==> config.mk <==
export PLATFORM = ihp-sg13g2
export DESIGN_NAME = rev_add32_seq_flat
export DESIGN_NICKNAME = d
export VERILOG_FILES = /design/src/rtl/rev_add32_seq_if.sv /design/src/rtl/rev_add32_seq.sv /design/src/flat_wrapper.sv
export SDC_FILE = /design/constraint.sdc
export NUM_CORES = 1
export LEC_CHECK = 0
export BUFFER_PORTS_ARGS = -buffer_cell sg13g2_buf_2
export CAP_MARGIN = 20
export CORE_UTILIZATION = 50
export DETAILED_ROUTE_END_ITERATION = 7
export PLACE_DENSITY = 0.87
export REMOVE_ABC_BUFFERS = 1
export SYNTH_ARGS = -nofsm -noshare
export SYNTH_HDL_FRONTEND = slang
export SYNTH_SLANG_ARGS = --single-unit
==> constraint.sdc <==
create_clock -name clk -period 2.94 [get_ports clk]
set_clock_uncertainty 0.15 [all_clocks]
set_input_delay 0.294 -clock clk [delete_from_list [all_inputs] [get_ports clk]]
set_output_delay 0.294 -clock clk [all_outputs]
set_load 0.01 [all_outputs]
==> src/rtl/rev_add32_seq_if.sv <==
// rev_add32_seq_if
//   Transaction bundle between rev_add32_seq and its upstream/downstream logic.
//   Parameter CNT_W : width of the completed-operation counter (op_count).
//   Signals:
//     in_valid / in_ready   upstream operation handshake
//     a, b, cin             32-bit operands and carry-in
//     out_valid / out_ready downstream result handshake
//     sum, cout             32-bit result and carry-out of bit 31
//     rev_err               restored-operand mismatch flag for this result
//     op_count              completed result handshakes, modulo 2^CNT_W
//   Modports:
//     master : the side that issues operations and consumes results
//     slave  : the controller (rev_add32_seq)
interface rev_add32_seq_if #(
    parameter int CNT_W = 8
);
    logic             in_valid;
    logic             in_ready;
    logic [31:0]      a;
    logic [31:0]      b;
    logic             cin;
    logic             out_valid;
    logic             out_ready;
    logic [31:0]      sum;
    logic             cout;
    logic             rev_err;
    logic [CNT_W-1:0] op_count;

    modport master (
        output in_valid, a, b, cin, out_ready,
        input  in_ready, out_valid, sum, cout, rev_err, op_count
    );

    modport slave (
        input  in_valid, a, b, cin, out_ready,
        output in_ready, out_valid, sum, cout, rev_err, op_count
    );
endinterface

==> src/rtl/rev_add32_seq.sv <==
// rev_add32_seq
//   Performs a 32-bit addition {cout,sum} = a + b + cin by driving an external
//   combinational 16-bit reversible adder twice: low halfword first, then the
//   high halfword with the carry produced by the low pass.
//
//   Ports:
//     clk       sole clock, rising edge
//     rst_n     synchronous, active-low reset
//     bus       rev_add32_seq_if.slave (valid/ready operation in, result out,
//               rev_err flag, op_count)
//     add_a/add_b/add_cin   operand halves and carry driven to the adder
//     add_sum/add_cout      adder result
//     add_aout/add_bout     adder restored operands
//
//   Optional feature (macro REV_CHECK_EN): when defined, the restored operands
//   are compared with what was driven during both adder passes and any
//   mismatch is reported on rev_err with the result. When undefined, the
//   comparison is absent, rev_err is 0 and add_aout/add_bout are ignored.
//
//   FSM: IDLE -> LO -> HI -> DONE -> IDLE. Every output is a register, so the
//   adder drive values are loaded on the edge that enters the state using them.
module rev_add32_seq #(
    parameter int CNT_W = 8
) (
    input  logic        clk,
    input  logic        rst_n,
    rev_add32_seq_if.slave bus,
    output logic [15:0] add_a,
    output logic [15:0] add_b,
    output logic        add_cin,
    input  logic [15:0] add_sum,
    input  logic        add_cout,
    input  logic [15:0] add_aout,
    input  logic [15:0] add_bout
);

    typedef enum logic [1:0] {
        IDLE = 2'd0,
        LO   = 2'd1,
        HI   = 2'd2,
        DONE = 2'd3
    } state_t;

    state_t           state_reg;
    // Only the upper halves need holding: the lower halves go straight into
    // the add_a/add_b registers on the accept edge.
    logic [15:0]      a_hi_reg;
    logic [15:0]      b_hi_reg;
    logic [31:0]      sum_reg;
    logic             cout_reg;
    logic             in_ready_reg;
    logic             out_valid_reg;
    logic [CNT_W-1:0] op_count_reg;
    logic [15:0]      add_a_reg;
    logic [15:0]      add_b_reg;
    logic             add_cin_reg;

`ifdef REV_CHECK_EN
    logic             err_reg;
    logic             rev_err_reg;
    logic             mismatch;

    // add_a_reg/add_b_reg are exactly what the adder sees this cycle.
    assign mismatch = (add_aout != add_a_reg) || (add_bout != add_b_reg);
`else
    logic             unused_restored;

    assign unused_restored = ^{add_aout, add_bout};
`endif

    always_ff @(posedge clk) begin
        if (!rst_n) begin
            state_reg     <= IDLE;
            a_hi_reg      <= '0;
            b_hi_reg      <= '0;
            sum_reg       <= '0;
            cout_reg      <= 1'b0;
            in_ready_reg  <= 1'b1;
            out_valid_reg <= 1'b0;
            op_count_reg  <= '0;
            add_a_reg     <= '0;
            add_b_reg     <= '0;
            add_cin_reg   <= 1'b0;
`ifdef REV_CHECK_EN
            err_reg       <= 1'b0;
            rev_err_reg   <= 1'b0;
`endif
        end else begin
            case (state_reg)
                IDLE: begin
                    if (bus.in_valid && in_ready_reg) begin
                        a_hi_reg     <= bus.a[31:16];
                        b_hi_reg     <= bus.b[31:16];
                        add_a_reg    <= bus.a[15:0];
                        add_b_reg    <= bus.b[15:0];
                        add_cin_reg  <= bus.cin;
                        in_ready_reg <= 1'b0;
`ifdef REV_CHECK_EN
                        err_reg      <= 1'b0;
`endif
                        state_reg    <= LO;
                    end
                end
                LO: begin
                    sum_reg[15:0] <= add_sum;
                    // The low-pass carry is loaded directly as the high-pass
                    // carry input; it doubles as the registered carry.
                    add_a_reg     <= a_hi_reg;
                    add_b_reg     <= b_hi_reg;
                    add_cin_reg   <= add_cout;
`ifdef REV_CHECK_EN
                    err_reg       <= err_reg | mismatch;
`endif
                    state_reg     <= HI;
                end
                HI: begin
                    sum_reg[31:16] <= add_sum;
                    cout_reg       <= add_cout;
                    add_a_reg      <= '0;
                    add_b_reg      <= '0;
                    add_cin_reg    <= 1'b0;
                    out_valid_reg  <= 1'b1;
`ifdef REV_CHECK_EN
                    err_reg        <= err_reg | mismatch;
                    rev_err_reg    <= err_reg | mismatch;
`endif
                    state_reg      <= DONE;
                end
                DONE: begin
                    // in_ready stays low here so a new accept can never share
                    // the result-handshake edge.
                    if (bus.out_ready) begin
                        out_valid_reg <= 1'b0;
                        in_ready_reg  <= 1'b1;
                        op_count_reg  <= op_count_reg + CNT_W'(1);
`ifdef REV_CHECK_EN
                        rev_err_reg   <= 1'b0;
`endif
                        state_reg     <= IDLE;
                    end
                end
                default: begin
                    state_reg <= IDLE;
                end
            endcase
        end
    end

    assign bus.in_ready  = in_ready_reg;
    assign bus.out_valid = out_valid_reg;
    assign bus.sum       = sum_reg;
    assign bus.cout      = cout_reg;
    assign bus.op_count  = op_count_reg;
`ifdef REV_CHECK_EN
    assign bus.rev_err   = rev_err_reg;
`else
    assign bus.rev_err   = 1'b0;
`endif

    assign add_a   = add_a_reg;
    assign add_b   = add_b_reg;
    assign add_cin = add_cin_reg;

endmodule

==> src/flat_wrapper.sv <==
// flat-port wrapper written by rule: the top's interface ports become plain ports
module rev_add32_seq_flat 
#(
    parameter int CNT_W = 8
)
  (clk, rst_n, add_a, add_b, add_cin, add_sum, add_cout, add_aout, add_bout, bus_in_valid, bus_a, bus_b, bus_cin, bus_out_ready, bus_in_ready, bus_out_valid, bus_sum, bus_cout, bus_rev_err, bus_op_count);
  rev_add32_seq_if #(.CNT_W(CNT_W)) bus_i ();
  input  logic clk;
  input  logic rst_n;
  output logic [15:0] add_a;
  output logic [15:0] add_b;
  output logic add_cin;
  input  logic [15:0] add_sum;
  input  logic add_cout;
  input  logic [15:0] add_aout;
  input  logic [15:0] add_bout;
  input wire logic [$bits(bus_i.in_valid)-1:0] bus_in_valid;
  input wire logic [$bits(bus_i.a)-1:0] bus_a;
  input wire logic [$bits(bus_i.b)-1:0] bus_b;
  input wire logic [$bits(bus_i.cin)-1:0] bus_cin;
  input wire logic [$bits(bus_i.out_ready)-1:0] bus_out_ready;
  output wire logic [$bits(bus_i.in_ready)-1:0] bus_in_ready;
  output wire logic [$bits(bus_i.out_valid)-1:0] bus_out_valid;
  output wire logic [$bits(bus_i.sum)-1:0] bus_sum;
  output wire logic [$bits(bus_i.cout)-1:0] bus_cout;
  output wire logic [$bits(bus_i.rev_err)-1:0] bus_rev_err;
  output wire logic [$bits(bus_i.op_count)-1:0] bus_op_count;
  assign bus_i.in_valid = bus_in_valid;
  assign bus_i.a = bus_a;
  assign bus_i.b = bus_b;
  assign bus_i.cin = bus_cin;
  assign bus_i.out_ready = bus_out_ready;
  assign bus_in_ready = bus_i.in_ready;
  assign bus_out_valid = bus_i.out_valid;
  assign bus_sum = bus_i.sum;
  assign bus_cout = bus_i.cout;
  assign bus_rev_err = bus_i.rev_err;
  assign bus_op_count = bus_i.op_count;
  rev_add32_seq #(.CNT_W(CNT_W)) u_core (.clk(clk), .rst_n(rst_n), .bus(bus_i), .add_a(add_a), .add_b(add_b), .add_cin(add_cin), .add_sum(add_sum), .add_cout(add_cout), .add_aout(add_aout), .add_bout(add_bout));
endmodule
### After elaboration in Yosys (flattened, before gate mapping)

Cells that the tools add are included.

* bits of input ports: 118
* word-level logic and storage cells: 43
* flip-flop bits (word level): 110

* eq/ne operators: 5
* mux-type cells: 14
* reduce and logical (&&, ||, !) cells: 11
* add/subtract/negate cells: 1

Operators with widths (number)
* $pmux 16 s3: 2
* $mux 16: 2
* $reduce_and 2->1: 5
* $add 8x1->8 const B: 1
* $pmux 2 s4: 1
* $eq 2x2->1 const B: 2
* $mux 1: 4
* $mux 2: 2
* $pmux 1 s2: 2
* $reduce_bool 2->1: 2
* $pmux 1 s3: 1
* $reduce_and 3->1: 1
* $reduce_bool 3->1: 1
* $eq 2x1->1 const B: 1
* $logic_not 2->1: 1
* $ne 2x1->1 const B: 1
* $ne 2x2->1 const B: 1
* $logic_and 1x1->1: 1

### Logic depth before layout (Yosys ltp)

Gate-level depths: netlist of the first run.

* depth in word-level cells: 3
* gate-level depth with buffers: 7
* gate-level depth less buffers: 4

### Worst setup path before layout of the first run

OpenSTA, ideal clock, no wires.

* kind: flip-flop to flip-flop
* start point: register u_core.state_reg[1]
* end point: register u_core.a_hi_reg[10]
* setup time: 0.132 ns
* stages on the path, launching flop included: 8
* path slack: 1.825 ns
* required time: 2.658 ns
* arrival: 0.833 ns
* path through: dfrbpq_1 -> buf_16 -> nor2_2 -> nor2b_2 -> buf_16 -> buf_16 -> nand2b_1 -> a21oi_2

* word-level cells in the longest chain between the ends: 2

RTL lines
* start, declared: line rev_add32_seq.sv:44 `state_t state_reg;`
* start signal, assigned: line rev_add32_seq.sv:73 `state_reg <= IDLE;`
* start signal, assigned: line rev_add32_seq.sv:101 `state_reg <= LO;`
* start signal, assigned: line rev_add32_seq.sv:114 `state_reg <= HI;`
* $logic_not 2->1: line rev_add32_seq.sv:89 `case (state_reg)`
* $reduce_and 2->1 (no source line)
* end signal, assigned: line rev_add32_seq.sv:92 `a_hi_reg <= bus.a[31:16];`
* end, declared: line rev_add32_seq.sv:47 `logic [15:0] a_hi_reg;`

No other way between the ends.
A chain may end at the register's enable or synchronous reset.

### Final worst setup path of the first run

* start point: register u_core.state_reg[1]
* end point: register u_core.sum_reg[21], in the netlist u_core.bus.sum[21]

* word-level cells in the longest chain between the ends: 1

RTL lines
* $eq 2x2->1: line rev_add32_seq.sv:89
* end signal, assigned: line rev_add32_seq.sv:117 `sum_reg[31:16] <= add_sum;`
* end, declared: line rev_add32_seq.sv:49 `logic [31:0] sum_reg;`

No other way between the ends.

==> results of run 1 <==
## cell families (layout without fill, tap and decap cells)
group	after synthesis	after routing
AND/OR/NAND/NOR	281	281
other	2	111
multiplexers	16	16
XOR/XNOR	8	8
flip-flops	110	110
AO/OA/AOI/OAI	52	52
buffers and inverters	45	240
## power by group
part / switching (mW) / internal (mW)
clock network: 0.426 / 0.816
logic: 0.279 / 0.238
registers: 0.0492 / 2.21
## per-stage QoR
| step | total power [mW] | utilization | worst slack (ns) |
|---|---|---|---|
| after floorplan | 2.58 | - | 1.14 |
| after global placement | 2.76 | 0.598 | 1.23 |
| after detailed placement | 2.78 | 0.598 | 1.19 |
| after CTS | 4.04 | 0.642 | 1.16 |
| after global routing | 4.16 | 0.647 | 0.987 |
| final | 4.01 | 0.647 | 1.14 |
## worst reg2reg max path, stage by stage (launching register included)
cell      delay [ns]
dfrbpq_1        0.26
nor2b_1         0.18
buf_1           0.19
buf_1           0.20
buf_1           0.17
buf_1           0.18
buf_1           0.19
nand2b_1        0.11
a21oi_1         0.05
## worst paths after layout
| check | startpoint | to | slack (ns) |
|---|---|---|---|
| worst max-delay path | u_core.state_reg[1] | u_core.bus.sum[21] | 1.14 |
| worst min-delay path | bus_a[21] | u_core.a_hi_reg[5] | 0.02 |
| worst max register to register | u_core.state_reg[1] | u_core.bus.sum[21] | 1.14 |
| worst min register to register | u_core.bus.sum[24] | u_core.bus.sum[24] | 0.15 |
## cell type report
type / instances / area (µm²) / share of cell area
flip-flops and latches: 110 / 5390 / 0.422
multi-input cells: 357 / 3810 / 0.299
repair buffers: 218 / 1980 / 0.155
tie cells: 111 / 806 / 0.0631
clock buffers: 17 / 749 / 0.0587
inverters: 3 / 16.3 / 0.00128
clock inverters: 2 / 10.9 / 0.000853
## per-layer routing
layer | part of all wire | track usage | wire length, µm | vias up
Metal1 | - | - | - | 2255
Metal5 | 0 | 0 | 0 | -
Metal3 | 0.47 | 0.141 | 9240 | 31
Metal2 | 0.53 | 0.213 | 10400 | 1780
Metal4 | 0.0081 | 0 | 161 | 0
## cells in the final DEF, fill, tap and decap left out, types with 16 or more instances in the layout
master and instances:
nand2_1 25, nor2_1 109, nand2_2 31, mux2_1 16, a21oi_2 31, and2_1 17
buf_16 16, nand2b_1 51, dfrbpq_1 110, nor4_2 30, a21oi_1 21, buf_1 45
tiehi 110, buf_2 161
## repair_timing
item | in CTS | in global routing
setup endpoints to repair | 0 | 0
resized for setup | 0 | 0
hold buffers | 6 | 6
endpoints found under the hold margin | 6 | 6
==> flow_summary.yaml, run 1 <==
run_status:
  status: "complete, but fails checks"
  violations: "fanout limit"
clock_tree:
  clockBufferDepth: 2
  htreeDepth: 4
  clock_latency_ns: 0.29
  cts_buffers: 17
  cts_tree: "built"
  path_clk_slew_ns: 0.03
  root_buffer: "buf_8"
  clock-sinks: 110
  post-cts-setup-buffers: 0
synth:
  avgSynthCellArea_um2: 19.5
  yosysUniqueCellTypes: 29
  synthTopCellsByArea: "dfrbpq_1 (54%), nor2_1 (7.9%), nor4_2 (6.5%)"
  synthMuxAreaShare: 0.0289
  ys_seq_area_frac: 0.536
  ys_ff_latch: 110
  yosysTopAreaCellShare: 0.536
  netlist_area_um2: 10000
  syn_inst: 514
  synth_common_cells: "dfrbpq_1 (110), nor2_1 (109), nand2b_1 (51)"
  synth_compound_area_frac: 0.0638
  yosys_most_used_dff: "dfrbpq_1"
  synth_xor_area_frac: 0.0116
  synth.most_common_cell: "dfrbpq_1"
  yosys.area_share.simple: 0.275
  yosysWarnings: 1
  synth_comb_area_leader: "simple AND/OR/NAND/NOR gates"
  yosysTopAreaCell: "dfrbpq_1"
floorplanning:
  rows: 37
  core-area_um2: 19700
  ioPinCount: 195
  die_h_um: 177
  fp.dieW_um: 177
  tapCellCount: 0
  dieArea_um2: 31200
  start_util: 0.509
sta:
  min_period_ns: 1.80
  slew_violations: 0
  finalCritPeriodShare: 0.613
  max_slew.worst_pin.slew_ns: 0.280
  rsz0062_at_grt: "false"
  fmax_mhz: 554
  setup_viol: 0
  setup_tns_ns: 0
  drv_fanout: 1
  whs_ns: 0.0204
  finalHoldViolations: 0
  relSlewSlack: 0.888
critical_path:
  critical_path.max_stage_delay_ns: 0.26
  cpMostUsedCell: "buf_1"
  critical_path.max_fanout: 8
  crit_buf_inv: 5
  crit_path_end_kind: "register"
  ff2ff_path_depth: 8
  worst-path-stages: 8
  crit_path_start_kind: "register"
  required_ns: 2.96
  critPathSlowestCell: "dfrbpq_1"
  crit_chain: "nor2b_1 > buf_1 > buf_1 > buf_1 > buf_1 > buf_1 > nand2b_1 > a21oi_1"
  worstSetupPathType: "register to register"
  crit_family: "buffers and inverters"
  crit_arrival_ns: 1.83
place:
  place_area_um2: 11800
  hpwl_mm: 15.7
  routabilityCongestion: 0.561
  io_buffers: 161
  dp_cells: 787
global_route:
  grt_pass1_vias: 4489
  grt_pass1_wl_mm: 30.6
  grt_overflow: 0
  grt_max_degree: 17
  grt_usage: 0.0865
  antenna_found_initial: 0
worst_hold_path:
  holdPathStages: 3
  hold_class: "primary input to register"
detailed_routing:
  vias: 4066
  routed_wl_mm: 19.8
  drt_iter0_drc: 188
  routedWlPerCell_um: 24.2
  drc: 0
  drtAntennaViolNets: 0
  vias_per_cell: 4.97
  firstDrtPassIters: 4
final_layout:
  syn_to_final_growth_pct: 27.1
  num-fill-cells: 1002
  instances_no_fill: 818
  largest_reg_flops: 32
  fin_nets: 936
  drive_gt1_frac: 0.334
  n_antenna_cell: 0
  stdcell_area_um2: 12800
pwr:
  p_leak_nw: 510
  vdd_drop_max_v: 0.00807
  power_density_nw_per_um2: 314
run:
  cap_violations: 0
Power figures use the tool's default switching activity.
==> run 2: changes to the inputs <==
clock period = 1.8 ns   (was 2.94 ns; I/O delays follow)
==> flow_summary.yaml, run 2 (synthesized netlist as in run 1, its figures left out) <==
detailed_routing:
  firstDrtPassIters: 4
  vias_per_cell: 4.96
  drtAntennaViolNets: 0
  vias: 4458
  routedWlPerCell_um: 25.8
  drt_iter0_drc: 305
  drc: 0
  routed_wl_mm: 23.2
sta:
  relSlewSlack: 0.886
  rsz0062_at_grt: "false"
  finalHoldViolations: 0
  slew_violations: 0
  layout_setup_ws_ns: 0.351
  fmax_mhz: 690
  setup_viol: 0
  drv_fanout: 1
  finalCritPeriodShare: 0.805
  max_slew.worst_pin.slew_ns: 0.286
  min_period_ns: 1.45
pwr:
  p_switching_mw: 1.27
  seq_power_share: 0.551
  p_int_mw: 5.42
  comb_power_share: 0.148
  p_leak_nw: 474
  clkPwrFrac: 0.301
  p_total_mw: 6.69
  switching_share: 0.190
  vdd_drop_max_v: 0.0167
  power_density_nw_per_um2: 476
floorplanning:
  start_util: 0.509
  rows: 37
  ioPinCount: 195
  dieArea_um2: 31200
  fp.dieW_um: 177
  tapCellCount: 0
  core-area_um2: 19700
  die_h_um: 177
global_route:
  use_metal2: 0.260
  globalRoutemetal3Util: 0.152
  grt_max_degree: 17
  grt_usage: 0.101
  antenna_found_initial: 0
  grt_pass1_vias: 4890
  grt.metal4_usage: 0.00464
  grt_pass1_wl_mm: 35.7
  grt_overflow: 0
  grt.busiest_layer: "Metal2"
place:
  hpwl_mm: 15.8
  pre_cts_slack_ns: 0.364
  io_buffers: 161
  routabilityCongestion: 0.558
clock_tree:
  cts_buffers: 17
  root_buffer: "buf_8"
  path_clk_slew_ns: 0.03
  htreeDepth: 4
  clock-sinks: 110
  clock_latency_ns: 0.29
  cts_resized: 0
  clockBufferDepth: 2
  cts_tree: "built"
critical_path:
  crit_arrival_ns: 1.46
  worstSetupPathType: "register to register"
  crit_path_end_kind: "register"
  required_ns: 1.81
  crit_path_start_kind: "register"
  crit_chain: "nor2b_1 > nand2b_2 > buf_1 > nor4_2"
  critical_path.max_fanout: 8
  critical_path.max_stage_delay_ns: 0.29
  critPathSlowestCell: "nor2b_1"
worst_hold_path:
  hold_class: "register to register"
final_layout:
  n_antenna_cell: 0
  regArea_um2: 5390
  largest_reg_flops: 32
  multi_input_area_um2: 3810
  final_cell_mix: "buf_2 (170), dfrbpq_1 (110), tiehi (110), nor2_1 (109), dlygate4sd3_1 (84)"
  mostFrequentLayoutCell: "buf_2"
  num-fill-cells: 849
  drive_gt1_frac: 0.316
  fin_nets: 1016
  syn_to_final_growth_pct: 39.8
run_status:
  status: "complete, but fails checks"
  violations: "fanout limit"
run:
  cap_violations: 0
[run 2: changes by cell type in the layout (fill, tap and decap cells not counted), sizes merged]
cell,before,now
buf,223,231
dlygate4sd3,12,84
[run 2: path summary, 6_finish.rpt]
kind | startpoint | to | slack [ns] | cells after the start
setup / recovery | u_core.state_reg[1] | u_core.add_b[8] | 0.35 | 4
hold / removal | u_core.bus.sum[19] | u_core.bus.sum[19] | 0.15 | 2
setup reg to reg | u_core.state_reg[1] | u_core.add_b[8] | 0.35 | 4
hold reg to reg | u_core.bus.sum[19] | u_core.bus.sum[19] | 0.15 | 2
[run 2: power by group through the flow]
stage | registers [mW] | logic (mW) | clock network (mW)
2_1_floorplan | 3.73 | 0.485 | 0
3_3_place_gp | 3.70 | 0.829 | 0
3_5_place_dp | 3.71 | 0.848 | 0
4_1_cts | 3.68 | 0.966 | 2.06
5_1_grt | 3.70 | 1.08 | 2.14
6_report | 3.69 | 0.987 | 2.02
[run 2: metrics by stage]
stage               TNS [ns]  instance area [µm²]  instances   util  hold WS (ns)
finish                     0                14000        898  0.711         0.151
global route               0                14000        898  0.711         0.163
CTS                        0                14000        898  0.711         0.154
detailed placement         0                11900        795  0.603         0.145
global placement           0                11900        795  0.603         0.140
floorplan           -0.00543                10000        581      -         0.111
[run 2: routing by layer]
metal / vias to the layer above / part of all wire / wire (µm)
Metal5: - / 0 / 0
Metal4: 0 / 0.027 / 634
Metal3: 86 / 0.43 / 9860
Metal2: 1953 / 0.55 / 12700
Metal1: 2419 / - / -
[run 2: area by class of cell]
type	count	area share
Inverter	3	0.00116
Sequential cell	110	0.384
Tie cell	111	0.0574
Clock buffer	17	0.0534
Timing Repair Buffer	298	0.232
Multi-Input combinational cell	357	0.272
Clock inverter	2	0.000775
[run 2: repair_timing]
action	CTS	global route
hold endpoints to repair	92	0
hold buffers	84	0
setup buffers	0	0
[run 2: critical path: cells and delay by family, from the launching register on]
| kind | cells | cell delay, ns |
|---|---|---|
| simple gates | 3 | 0.63 |
| buf+inv | 1 | 0.27 |
| flops | 1 | 0.26 |
